$ cat config.mk
export PLATFORM = ihp-sg13g2
export DESIGN_NAME = uart_rx
export DESIGN_NICKNAME = d
export VERILOG_FILES = /design/src/rtl/uart_rx.sv
export SDC_FILE = /design/constraint.sdc
export NUM_CORES = 1
export LEC_CHECK = 0
export BUFFER_PORTS_ARGS = -buffer_cell sg13g2_buf_2
export CAP_MARGIN = 30
export CORE_MARGIN = 24
export CORE_UTILIZATION = 48
export DETAILED_ROUTE_END_ITERATION = 7
export PLACE_DENSITY = 0.71
export SYNTH_ARGS = -nofsm -noshare
export SYNTH_HDL_FRONTEND = slang
export SYNTH_SLANG_ARGS = --single-unit
$ cat constraint.sdc
create_clock -name clk -period 1.4 [get_ports clk]
set_clock_uncertainty 0.15 [all_clocks]
set_input_delay 0.14 -clock clk [delete_from_list [all_inputs] [get_ports clk]]
set_output_delay 0.14 -clock clk [all_outputs]
set_load 0.1 [all_outputs]
$ cat src/rtl/uart_rx.sv
// uart_rx: 8N1 UART receiver that pairs with uart_tx.
// - rx is asynchronous to clk and passes through a 2-FF synchroniser.
// - Each bit is sampled near its centre.
// - Outputs are the received byte, a one-cycle valid strobe and a
//   one-cycle framing-error strobe.
// Optional build macro UART_RX_PARITY_EN switches the frame to 8E1 and
// drives the parity_err strobe. Without the macro, parity_err is tied to 0.
module uart_rx #(
    parameter int CLKS_PER_BIT = 8
) (
    input  logic       clk,
    input  logic       rst,        // asynchronous, active-low
    input  logic       rx,
    output logic [7:0] data_out,
    output logic       valid,
    output logic       busy,
    output logic       frame_err,
    output logic       parity_err
);

    localparam int CNT_W = $clog2(CLKS_PER_BIT);
    localparam logic [CNT_W-1:0] HALF_LAST = CNT_W'(CLKS_PER_BIT / 2 - 1);
    localparam logic [CNT_W-1:0] BIT_LAST  = CNT_W'(CLKS_PER_BIT - 1);
    localparam logic [CNT_W-1:0] CNT_ONE   = CNT_W'(1);

    typedef enum logic [2:0] {
        S_IDLE,
        S_START,
        S_DATA,
        S_PARITY,
        S_STOP,
        S_BREAK
    } state_e;

    logic       rx_meta_q, rx_s_q;
    state_e     state_q, state_d;
    logic [CNT_W-1:0] cnt_q, cnt_d;
    logic [2:0] idx_q, idx_d;
    logic [7:0] shift_q, shift_d;
    logic [7:0] data_q, data_d;
    logic       valid_q, valid_d;
    logic       ferr_q, ferr_d;
    logic       par_bad;

`ifdef UART_RX_PARITY_EN
    logic       par_q, par_d;
    logic       perr_q, perr_d;

    // Even parity: the parity bit must equal the XOR of the data bits.
    assign par_bad = par_q ^ (^shift_q);
`else
    assign par_bad = 1'b0;
`endif

    // Two-flop synchroniser on the asynchronous serial line.
    // Both flops reset to 1 so that reset looks like an idle line.
    always_ff @(posedge clk or negedge rst) begin
        if (!rst) begin
            rx_meta_q <= 1'b1;
            rx_s_q    <= 1'b1;
        end else begin
            // NOTE: non-blocking assignments give every flop the value from
            // before the edge. A blocking chain here would collapse the two
            // synchroniser stages into one.
            rx_meta_q <= rx;
            rx_s_q    <= rx_meta_q;
        end
    end

    // Receiver state, counters, shift register and registered outputs.
    always_ff @(posedge clk or negedge rst) begin
        if (!rst) begin
            state_q <= S_IDLE;
            cnt_q   <= '0;
            idx_q   <= '0;
            shift_q <= '0;
            data_q  <= '0;
            valid_q <= 1'b0;
            ferr_q  <= 1'b0;
`ifdef UART_RX_PARITY_EN
            par_q   <= 1'b0;
            perr_q  <= 1'b0;
`endif
        end else begin
            state_q <= state_d;
            cnt_q   <= cnt_d;
            idx_q   <= idx_d;
            shift_q <= shift_d;
            data_q  <= data_d;
            valid_q <= valid_d;
            ferr_q  <= ferr_d;
`ifdef UART_RX_PARITY_EN
            par_q   <= par_d;
            perr_q  <= perr_d;
`endif
        end
    end

    // Next-state logic: find the start edge, confirm it at half a bit,
    // then take one sample per bit period at the bit centre.
    always_comb begin
        // NOTE: every signal gets a default before the case statement, so
        // no path can leave one unassigned and infer a latch.
        state_d = state_q;
        cnt_d   = cnt_q;
        idx_d   = idx_q;
        shift_d = shift_q;
        data_d  = data_q;
        valid_d = 1'b0;
        ferr_d  = 1'b0;
`ifdef UART_RX_PARITY_EN
        par_d   = par_q;
        perr_d  = 1'b0;
`endif
        case (state_q)
            S_IDLE: begin
                if (!rx_s_q) begin
                    state_d = S_START;
                    cnt_d   = '0;
                end
            end
            S_START: begin
                if (cnt_q == HALF_LAST) begin
                    cnt_d   = '0;
                    idx_d   = '0;
                    // A line that is high again at mid-start was a glitch.
                    state_d = rx_s_q ? S_IDLE : S_DATA;
                end else begin
                    cnt_d = cnt_q + CNT_ONE;
                end
            end
            S_DATA: begin
                if (cnt_q == BIT_LAST) begin
                    cnt_d   = '0;
                    shift_d = {rx_s_q, shift_q[7:1]};
                    if (idx_q == 3'd7) begin
`ifdef UART_RX_PARITY_EN
                        state_d = S_PARITY;
`else
                        state_d = S_STOP;
`endif
                    end else begin
                        idx_d = idx_q + 3'd1;
                    end
                end else begin
                    cnt_d = cnt_q + CNT_ONE;
                end
            end
`ifdef UART_RX_PARITY_EN
            S_PARITY: begin
                if (cnt_q == BIT_LAST) begin
                    cnt_d   = '0;
                    par_d   = rx_s_q;
                    state_d = S_STOP;
                end else begin
                    cnt_d = cnt_q + CNT_ONE;
                end
            end
`endif
            S_STOP: begin
                if (cnt_q == BIT_LAST) begin
                    cnt_d = '0;
`ifdef UART_RX_PARITY_EN
                    perr_d = par_bad;
`endif
                    if (rx_s_q) begin
                        // Back in IDLE at stop centre, so a start edge half
                        // a bit later is still caught.
                        state_d = S_IDLE;
                        if (!par_bad) begin
                            data_d  = shift_q;
                            valid_d = 1'b1;
                        end
                    end else begin
                        ferr_d  = 1'b1;
                        state_d = S_BREAK;
                    end
                end else begin
                    cnt_d = cnt_q + CNT_ONE;
                end
            end
            S_BREAK: begin
                // A line held low reports one frame error and then waits here.
                if (rx_s_q) begin
                    state_d = S_IDLE;
                end
            end
            default: state_d = S_IDLE;
        endcase
    end

    assign data_out  = data_q;
    assign valid     = valid_q;
    assign frame_err = ferr_q;
    assign busy      = (state_q != S_IDLE) && (state_q != S_START);
`ifdef UART_RX_PARITY_EN
    assign parity_err = perr_q;
`else
    assign parity_err = 1'b0;
`endif

endmodule

$ cat ihp-sg13g2_excerpts/config.mk
# Excerpt of ihp-sg13g2/config.mk
# A value set with ?= is a default, which the design's own settings replace.
export DONT_USE_CELLS += \
sg13g2_lgcp_1 \
sg13g2_sighold \
sg13g2_slgcp_1 \
sg13g2_dfrbp_2
export IO_PLACER_V ?= Metal2
export IO_PLACER_H ?= Metal3
export MIN_ROUTING_LAYER    ?= Metal2
export MAX_ROUTING_LAYER    ?= Metal5
$ cat ihp-sg13g2_excerpts/tech.lef
# Excerpt of ihp-sg13g2/lef/sg13g2_tech.lef
LAYER Metal2
  TYPE ROUTING ;
  DIRECTION VERTICAL ;
  PITCH 0.48 ;
  WIDTH 0.20 ;
END Metal2
LAYER Metal3
  TYPE ROUTING ;
  DIRECTION HORIZONTAL ;
  PITCH 0.42 ;
  WIDTH 0.20 ;
END Metal3
LAYER Metal4
  TYPE ROUTING ;
  DIRECTION VERTICAL ;
  PITCH 0.48 ;
  WIDTH 0.20 ;
END Metal4
LAYER Metal5
  TYPE ROUTING ;
  DIRECTION HORIZONTAL ;
  PITCH 0.42 ;
  WIDTH 0.20 ;
END Metal5
# Excerpt of ihp-sg13g2/lef/sg13g2_stdcell.lef
SITE CoreSite
  CLASS CORE ;
  SIZE 0.48 BY 3.78 ;
END CoreSite
$ cat ihp-sg13g2_excerpts/setRC.tcl
# Excerpt of ihp-sg13g2/setRC.tcl
# Resistance in kohm and capacitance in pF, per um of wire. Final timing uses extracted values instead.
set_layer_rc -layer Metal2 -resistance 2.53519E-03 -capacitance 1.69121E-04
set_layer_rc -layer Metal3 -resistance 1.54329E-03 -capacitance 1.82832E-04
set_layer_rc -layer Metal4 -resistance 6.31424E-04 -capacitance 1.66454E-04
set_layer_rc -layer Metal5 -resistance 6.84051E-04 -capacitance 8.57431E-05
set_wire_rc -signal -resistance 2.07259E-03 -capacitance 1.73072E-04
set_wire_rc -clock -resistance 2.48603E-03 -capacitance 1.44812E-04
$ cat ihp-sg13g2_excerpts/cells.lib
/* An excerpt, not the whole library; the values are those that the flow read. It holds, for a
   selection of cell families, the type with the most total area after synthesis of the first run.
   Some cells of the worst setup path after synthesis of the first run are included. Delay tables
   are given for some arcs of that path. Everything else is left out. */
/* ihp-sg13g2/lib/sg13g2_stdcell_typ_1p20V_25C.lib */
library (sg13g2_stdcell_typ_1p20V_25C) {
  delay_model : table_lookup;
  capacitive_load_unit (1,pf);
  leakage_power_unit : "1pW";
  time_unit : "1ns";
  voltage_unit : "1V";
  input_threshold_pct_fall : 50;
  input_threshold_pct_rise : 50;
  nom_temperature : 25;
  nom_voltage : 1.2;
  output_threshold_pct_fall : 50;
  output_threshold_pct_rise : 50;
  slew_lower_threshold_pct_fall : 20;
  slew_lower_threshold_pct_rise : 20;
  slew_upper_threshold_pct_fall : 80;
  slew_upper_threshold_pct_rise : 80;
  operating_conditions (sg13g2_stdcell_typ_1p20V_25C) {
    process : 1;
    temperature : 25;
    voltage : 1.2;
  }
  lu_table_template (TIMING_DELAY_7x7ds1) {
    variable_1 : input_net_transition;
    variable_2 : total_output_net_capacitance;
  }
  cell (sg13g2_dfrbpq_1) {
    area : 48.9888;
    cell_leakage_power : 510.516;
    pin (Q) {
      direction : "output";
      function : "IQ";
    }
    pin (CLK) {
      direction : "input";
      capacitance : 0.00276968;
      rise_capacitance : 0.00296935;
      fall_capacitance : 0.00253673;
    }
    pin (D) {
      direction : "input";
      capacitance : 0.00141962;
      rise_capacitance : 0.00140953;
      fall_capacitance : 0.00142972;
    }
    pin (RESET_B) {
      direction : "input";
      capacitance : 0.00508666;
      rise_capacitance : 0.00509659;
      fall_capacitance : 0.00507838;
    }
    ff (IQ,IQN) {
      clear : "RESET_B'";
      clocked_on : "CLK";
      next_state : "D";
    }
  }
  cell (sg13g2_mux2_1) {
    area : 18.144;
    cell_leakage_power : 246.339;
    pin (X) {
      direction : "output";
      function : "(!S*A0)+(S*A1)";
    }
    pin (A0) {
      direction : "input";
      capacitance : 0.00278055;
      rise_capacitance : 0.00282301;
      fall_capacitance : 0.00273808;
    }
    pin (A1) {
      direction : "input";
      capacitance : 0.00288461;
      rise_capacitance : 0.0029269;
      fall_capacitance : 0.00284232;
    }
    pin (S) {
      direction : "input";
      capacitance : 0.00505031;
      rise_capacitance : 0.00509659;
      fall_capacitance : 0.00500403;
    }
  }
  cell (sg13g2_nand3_1) {
    area : 9.072;
    pin (Y) {
      direction : "output";
      function : "!(A*B*C)";
      timing () {
        related_pin : "B";
        timing_sense : negative_unate;
        timing_type : combinational;
        cell_fall (TIMING_DELAY_7x7ds1) {
          index_1 ("0.0186, 0.0966, 0.174, 0.3294, 0.6408, 1.263, 2.5074");
          index_2 ("0.001, 0.0234, 0.039, 0.0648, 0.108, 0.18, 0.3");
          values ( \
            "0.0533148, 0.188643, 0.281644, 0.435409, 0.692412, 1.12095, 1.83511", \
            "0.0793009, 0.223065, 0.316535, 0.470481, 0.727995, 1.15692, 1.87092", \
            "0.0964369, 0.254611, 0.349713, 0.504202, 0.761771, 1.19054, 1.9057", \
            "0.119542, 0.308527, 0.411013, 0.569884, 0.82877, 1.25777, 1.97299", \
            "0.151558, 0.395689, 0.514605, 0.689952, 0.960926, 1.39386, 2.10871", \
            "0.19783, 0.52577, 0.675432, 0.886294, 1.19177, 1.65365, 2.38264", \
            "0.268195, 0.709684, 0.911292, 1.18024, 1.55747, 2.09096, 2.88425" \
          );
        }
      }
    }
    pin (A) {
      direction : "input";
      capacitance : 0.00287977;
      rise_capacitance : 0.00291574;
      fall_capacitance : 0.0028438;
    }
    pin (B) {
      direction : "input";
      capacitance : 0.00300949;
      rise_capacitance : 0.00311491;
      fall_capacitance : 0.00290407;
    }
    pin (C) {
      direction : "input";
      capacitance : 0.00297917;
      rise_capacitance : 0.00310025;
      fall_capacitance : 0.00285809;
    }
  }
  cell (sg13g2_o21ai_1) {
    area : 9.072;
    cell_leakage_power : 126.64;
    pin (Y) {
      direction : "output";
      function : "!((A1+A2)*B1)";
    }
    pin (A1) {
      direction : "input";
      capacitance : 0.00337155;
      rise_capacitance : 0.00346418;
      fall_capacitance : 0.00327892;
    }
    pin (A2) {
      direction : "input";
      capacitance : 0.0033406;
      rise_capacitance : 0.00352754;
      fall_capacitance : 0.00315366;
    }
    pin (B1) {
      direction : "input";
      capacitance : 0.00320963;
      rise_capacitance : 0.00329962;
      fall_capacitance : 0.00311964;
    }
  }
  cell (sg13g2_or2_1) {
    area : 9.072;
    pin (X) {
      direction : "output";
      function : "(A+B)";
      timing () {
        related_pin : "A";
        timing_sense : positive_unate;
        timing_type : combinational;
        cell_rise (TIMING_DELAY_7x7ds1) {
          index_1 ("0.0186, 0.0966, 0.174, 0.3294, 0.6408, 1.263, 2.5074");
          index_2 ("0.001, 0.0234, 0.039, 0.0648, 0.108, 0.18, 0.3");
          values ( \
            "0.0563667, 0.122341, 0.165774, 0.237463, 0.357008, 0.555979, 0.887581", \
            "0.0935304, 0.160028, 0.203514, 0.275138, 0.394738, 0.594669, 0.925671", \
            "0.117497, 0.184864, 0.228309, 0.299867, 0.419418, 0.618627, 0.95038", \
            "0.152188, 0.221451, 0.264793, 0.336617, 0.45612, 0.655116, 0.987167", \
            "0.198737, 0.275622, 0.318411, 0.389313, 0.508599, 0.707384, 1.03908", \
            "0.261431, 0.350174, 0.393657, 0.464476, 0.583084, 0.781821, 1.1128", \
            "0.339497, 0.449747, 0.495955, 0.566761, 0.686559, 0.884863, 1.21571" \
          );
        }
      }
    }
    pin (A) {
      direction : "input";
      capacitance : 0.00246875;
      rise_capacitance : 0.0024593;
      fall_capacitance : 0.00247819;
    }
    pin (B) {
      direction : "input";
      capacitance : 0.00229712;
      rise_capacitance : 0.00234896;
      fall_capacitance : 0.00224527;
    }
  }
}
* Use of the excerpt's cells after synthesis of the first run
Instances and area:
- dfrbpq_1 | count 29, area 1420.7 µm²
- mux2_1 | count 19, area 344.7 µm²
- o21ai_1 | count 10, area 90.7 µm²
- nand3_1 | count 7, area 63.5 µm²
- or2_1 | count 1, area 9.1 µm²
- types not in the excerpt (23) | count 65, area 618.6 µm²
- total | count 131, area 2547.3 µm²

* Worst setup path after synthesis of the first run, arc by arc
OpenSTA, ideal clock, no wires.
Launch: path kind register -> register, launch clock arrival 0.0000 ns
Arcs:
- dfrbpq_1 | arc CLK -> Q, transitions rise -> rise, slew at the input 0.0000 ns, load capacitance 0.0180 pF, arc delay 0.1968 ns
- or2_1 | arc A -> X, transitions rise -> rise, slew at the input 0.0825 ns, load capacitance 0.0023 pF, arc delay 0.0906 ns
- buf_1 | arc A -> X, transitions rise -> rise, slew at the input 0.0227 ns, load capacitance 0.1144 pF, arc delay 0.3707 ns
- xor2_1 | arc B -> X, transitions rise -> rise, slew at the input 0.4711 ns, load capacitance 0.0031 pF, arc delay 0.1915 ns
- nand3_1 | arc B -> Y, transitions rise -> fall, slew at the input 0.0939 ns, load capacitance 0.0029 pF, arc delay 0.0908 ns
- a221oi_1 | arc B1 -> Y, transitions fall -> rise, slew at the input 0.0621 ns, load capacitance 0.0014 pF, arc delay 0.1140 ns
End of the path: arrival 1.0545 ns, data required time 1.1121 ns, path slack 0.0576 ns

==> out/metrics.cfg, run 1 <==
[status]
status = finished, final reports clean

[critical_path]
crit_type = flop to primary output
path_max_fanout = 8
cp.arrival_ps = 1020
worst_setup_path_start_kind = flop
crit_required_ps = 1110
crit_path_end_kind = primary output

[timing]
fin_tns_setup_ps = 0
fmax_mhz = 765
tightestPinTransition_ps = 236
whs_ps = 43.6
setup_viol = 0
period_share = 0.934
hold_violations = 0
maxSlewViolCount = 0
drv_fanout = 0
min_period_ps = 1310
relSlewSlack = 0.906
rsz0062_at_grt = no

[clock_tree]
clkSinkCount = 29
cts_root_buf = buf_4
numCtsBuffers = 9
htree_levels = 3
clk_latency_ps = 220
clk_pin_slew_ps = 40
cts_tree = built
cts_buffer_depth = 2

[floorplan]
die_w_microns = 121
rows = 18
num_tap_cells = 0
start_util = 0.517
core-area_sq_um = 4930
die_area_sq_um = 14600
die_h_microns = 121
io-pin-count = 15

[global_route]
globalRouteTotalUtil = 0.0433
grt_first_pass_wirelength_mm = 6.69
grt_max_degree = 9
grt_pass1_vias = 1047
antenna_found_initial = 0
grt.overflow.total = 0

[finish]
final_core_util = 0.583
finalNetCount = 165
synthToLayoutAreaGrowth_pct = 12.8
fillers = 258
diodes = 0
final_area_sq_um = 2870
stdcell_count = 163
drive_gt1_frac = 0.215

[place]
portBuffers = 13
dp_hpwl_mm = 3.10
gp_congestion = 0.460
place_area_sq_um = 2670
dp.cells = 147

[yosys]
seq_area_frac_synth = 0.558
yosysTopAreaCellShare = 0.558
synthCells = 131
yosys_most_used_dff = dfrbpq_1
yosys.area.top_type = dfrbpq_1
synth_common_cells = dfrbpq_1, mux2_1, o21ai_1
synthMostInstantiatedCell = dfrbpq_1
synth_area_sq_um = 2550
avgSynthCellArea_sq_um = 19.4
syn_nets = 134
synth-seq-cells = 29
synth_warnings = 1
ys_top_cells_by_area = dfrbpq_1, mux2_1, o21ai_1, nand3_1, buf_4
ys_types = 28

[hold_path]
min_path_type = flop to flop

[drt]
drc = 0
initialDrtViolationCount = 73
routed_wl_mm = 4.12
first_pass_iters = 4
ant_nets = 0
wl_per_cell_microns = 25.3
vias = 987
vias_per_cell = 6.06

[power_and_ir_drop]
leakagePower_nw = 145
p_per_area_nw_per_um2 = 734
ir_drop_mv = 3.68

[job]
cap_violations = 0

==> registers in the layout, summed over array words and instances, names as in the netlist, 3 cells and up <==
name      count
data_out      8
state_q       3
shift_q       8
idx_q         3
cnt_q         3
==> power by group <==
part	internal, mW	switching [mW]
Combinational	0.177	0.226
Clock	0.241	0.202
Sequential	1.21	0.0561
Total	1.63	0.485
==> kinds of logic after synthesis <==
logic type,Yosys count,synth area share
AO/OA/AOI/OAI,20,0.0776
XOR/XNOR,1,0.00570
buffers and inverters,14,0.0470
flip-flops,29,0.558
multiplexers,19,0.135
other,1,0.00285
AND/OR/NAND/NOR,47,0.174
==> timing repair <==
item	4_1_cts	5_1_grt
endpoints found under the hold margin	4	0
setup buffers	0	2
gates resized for setup	0	1
hold buffers	2	0
setup endpoints to repair	0	13
==> final cells by class <==
type / instances / area (sq um) / share of cell area
clock buffers: 9 / 131 / 0.0455
clock inverters: 3 / 16.3 / 0.00568
inverters: 7 / 38.1 / 0.0133
multi-input cells: 87 / 1010 / 0.350
flip-flops and latches: 29 / 1420 / 0.494
tie cells: 1 / 7.26 / 0.00253
repair buffers: 27 / 256 / 0.0890
==> final timing paths <==
check / startpoint / endpoint / slack [ps] / cells past startpoint
max in group asynchronous: rst / idx_q[2] / 440 / 3
hold / removal: rx_meta_q / rx_s_q / 40 / 0
setup / recovery: state_q[2] / busy / 90 / 3
setup reg to reg: cnt_q[2] / data_out[3] / 110 / 5
min in group asynchronous: rst / shift_q[2] / 350 / 2
hold reg to reg: rx_meta_q / rx_s_q / 40 / 0
==> per-layer routing <==
metal   vias to the layer above  global-route usage  wire [microns]
Metal2                      442               0.116            2310
Metal4                        0                   0              73
Metal1                      537                   -               -
Metal5                        -                   0               0
Metal3                        8              0.0640            1740
==> layout by cell type (no fill, tap or decap), types with 2 or more instances in the layout <==
cell            n
o21ai_1        10
nor2_1          8
and3_1          3
dfrbpq_1       29
buf_2          15
nand2b_1        3
dlygate4sd3_1   2
nand2_2         3
and2_1          3
nand3_1         7
buf_1           8
nand2_1         5
nor2b_1         3
a21oi_1         5
nor3_1          5
a22oi_1         3
buf_4          11
inv_1          10
mux2_1         19
==> critical path: stages, from the launching register on <==
cell      delay (ps)
dfrbpq_1         270
buf_2            150
or2_1            140
buf_2            240
==> metrics by stage <==
stage               setup slack [ps]  power (mW)
floorplan                       57.6        1.59
global placement                 134        1.66
detailed placement              98.3        1.67
CTS                             73.5        2.12
global route                    19.6        2.21
finish                          92.4        2.11
(Power assumes the default switching activity.)
==> run 2, diff against run 1 <==
--- a/config.mk
+++ b/config.mk
@@ -8,5 +8,4 @@
 export BUFFER_PORTS_ARGS = -buffer_cell sg13g2_buf_2
 export CAP_MARGIN = 30
-export CORE_MARGIN = 24
 export CORE_UTILIZATION = 48
 export DETAILED_ROUTE_END_ITERATION = 7
--- a/constraint.sdc
+++ b/constraint.sdc
@@ -3,3 +3,3 @@
 set_input_delay 0.14 -clock clk [delete_from_list [all_inputs] [get_ports clk]]
 set_output_delay 0.14 -clock clk [all_outputs]
-set_load 0.1 [all_outputs]
+set_load 0.01 [all_outputs]
==> run 2 against run 1 <==
Sequential power barely moved; critical path depth rose by 1; clock power shrank 2%; worst hold slack gained 4.2 ps; non-clock buffer count increased by 1; highest routed layer unchanged.
==> out/metrics.cfg, run 2 (synthesis gave the netlist of run 1 again) <==
[floorplan]
die_w_microns = 108
rows = 18
core-area_sq_um = 4930
num_tap_cells = 0
io-pin-count = 15
die_h_microns = 108
start_util = 0.517
die_area_sq_um = 11600

[clock_tree]
cts_buffer_depth = 2
cts_tree = built
clk_latency_ps = 210
clkSinkCount = 29
numCtsBuffers = 9
clk_pin_slew_ps = 40
cts_root_buf = buf_4
htree_levels = 3

[critical_path]
rrSetupSlack_ps = 100
crit_end = shift_q[2]
crit_type = flop to flop
slowest_delay_ps = 280
path_cells = nand3_1 -> nor2_2 -> buf_2 -> mux2_1
crit_path_end_kind = flop
crit_required_ps = 1340
r2r-end = shift_q[2]
crit_start = cnt_q[2]
cp.arrival_ps = 1250
path_max_fanout = 8
critPathSlowestCell = nand3_1
rr_worst_depth = 4
worst_setup_path_start_kind = flop
r2r-start = cnt_q[2]

[drt]
drc = 0
vias_per_cell = 6.31
wl_per_cell_microns = 23.7
routed_wl_mm = 3.88
ant_nets = 0
first_pass_iters = 4
vias = 1035
initialDrtViolationCount = 54

[timing]
setup_viol = 0
drv_fanout = 0
fin_tns_setup_ps = 0
tightestPinTransition_ps = 262
min_period_ps = 1300
hold_violations = 0
period_share = 0.932
relSlewSlack = 0.895
maxSlewViolCount = 0
fmax_mhz = 767
rsz0062_at_grt = no

[power_and_ir_drop]
intPower_mw = 1.62
p_per_area_nw_per_um2 = 726
clockPowerShare = 0.209
leakagePower_nw = 144
power.total_mw = 2.08
swShare = 0.217
power_frac_seq = 0.608
ir_drop_mv = 11.7
combPwrFrac = 0.183
switchingPower_mw = 0.452

[finish]
drive_gt1_frac = 0.195
mostFrequentLayoutCells = dfrbpq_1, mux2_1, buf_2, buf_1
final_common_cell = dfrbpq_1
diodes = 0
stdcell_count = 164
finalNetCount = 166
synthToLayoutAreaGrowth_pct = 12.3

[place]
dp_hpwl_mm = 2.88
gp_congestion = 0.471
portBuffers = 13
dp.cells = 150

[global_route]
globalRouteTotalUtil = 0.0521
antenna_found_initial = 0
grt_max_degree = 9
grt_pass1_vias = 1095
grt.overflow.total = 0
grt_first_pass_wirelength_mm = 6.47

[status]
status = finished, final reports clean

[job]
cap_violations = 0

[hold_path]
min_path_type = flop to flop

## run 2: cell types whose count changed in the layout (fill, tap and decap cells not counted), sizes merged
cell	previous run	this run
buf	34	35
## run 2: layer usage
| layer | part of all wire | routed length, microns | track usage | vias to the layer above |
|---|---|---|---|---|
| Metal4 | 0.048 | 185 | 0.00466 | 0 |
| Metal2 | 0.52 | 2020 | 0.131 | 456 |
| Metal1 | - | - | - | 542 |
| Metal5 | 0 | 0 | 0 | - |
| Metal3 | 0.43 | 1680 | 0.0795 | 37 |
## run 2: cell type report
class	instances	area [sq um]
timing repair buffer	28	249
multi-input combinational	87	1000
clock buffer	9	131
sequential	29	1420
fill	258	2070
clock inverter	3	16.3
tie	1	7.26
inverter	7	38.1
## run 2: worst min-delay path by stage
stage,from,endpoint,depth (start not counted)
after detailed placement,rx_meta_q,rx_s_q,0
after global routing,rx_meta_q,rx_s_q,0
after global placement,rx_meta_q,rx_s_q,0
final,rx_meta_q,rx_s_q,0
after floorplan,rx_meta_q,rx_s_q,0
after CTS,rst,data_out[7],1
## run 2: power groups by stage
stage	clock network, mW	logic [mW]	registers, mW
after floorplan	0	0.303	1.26
after global placement	0	0.354	1.27
after detailed placement	0	0.372	1.27
after CTS	0.443	0.377	1.26
after global routing	0.474	0.424	1.27
final	0.433	0.380	1.26
## run 2: worst max-delay path, delay by kind of cell, from the launching register on
family,cells,cell delay (ps)
muxes,1,180
and+or+nand+nor,2,420
DFF,1,260
buffers and inverters,1,170
## run 2: through the flow
step / util / hold WS, ps / setup WS (ps) / cell area [sq um]
floorplan: - / 33.6 / 288 / 2550
global placement: 0.543 / 39.9 / 137 / 2680
detailed placement: 0.543 / 36.9 / 120 / 2680
CTS: 0.577 / 0.736 / 74.9 / 2840
global route: 0.580 / 59.1 / 36.6 / 2860
finish: 0.580 / 47.8 / 95.7 / 2860
## run 2: timing repair
item,CTS,global route
hold buffers,1,1
resized for setup,0,1
endpoints found under the hold margin,1,2
setup buffers,0,0
endpoints found under the setup margin,0,1
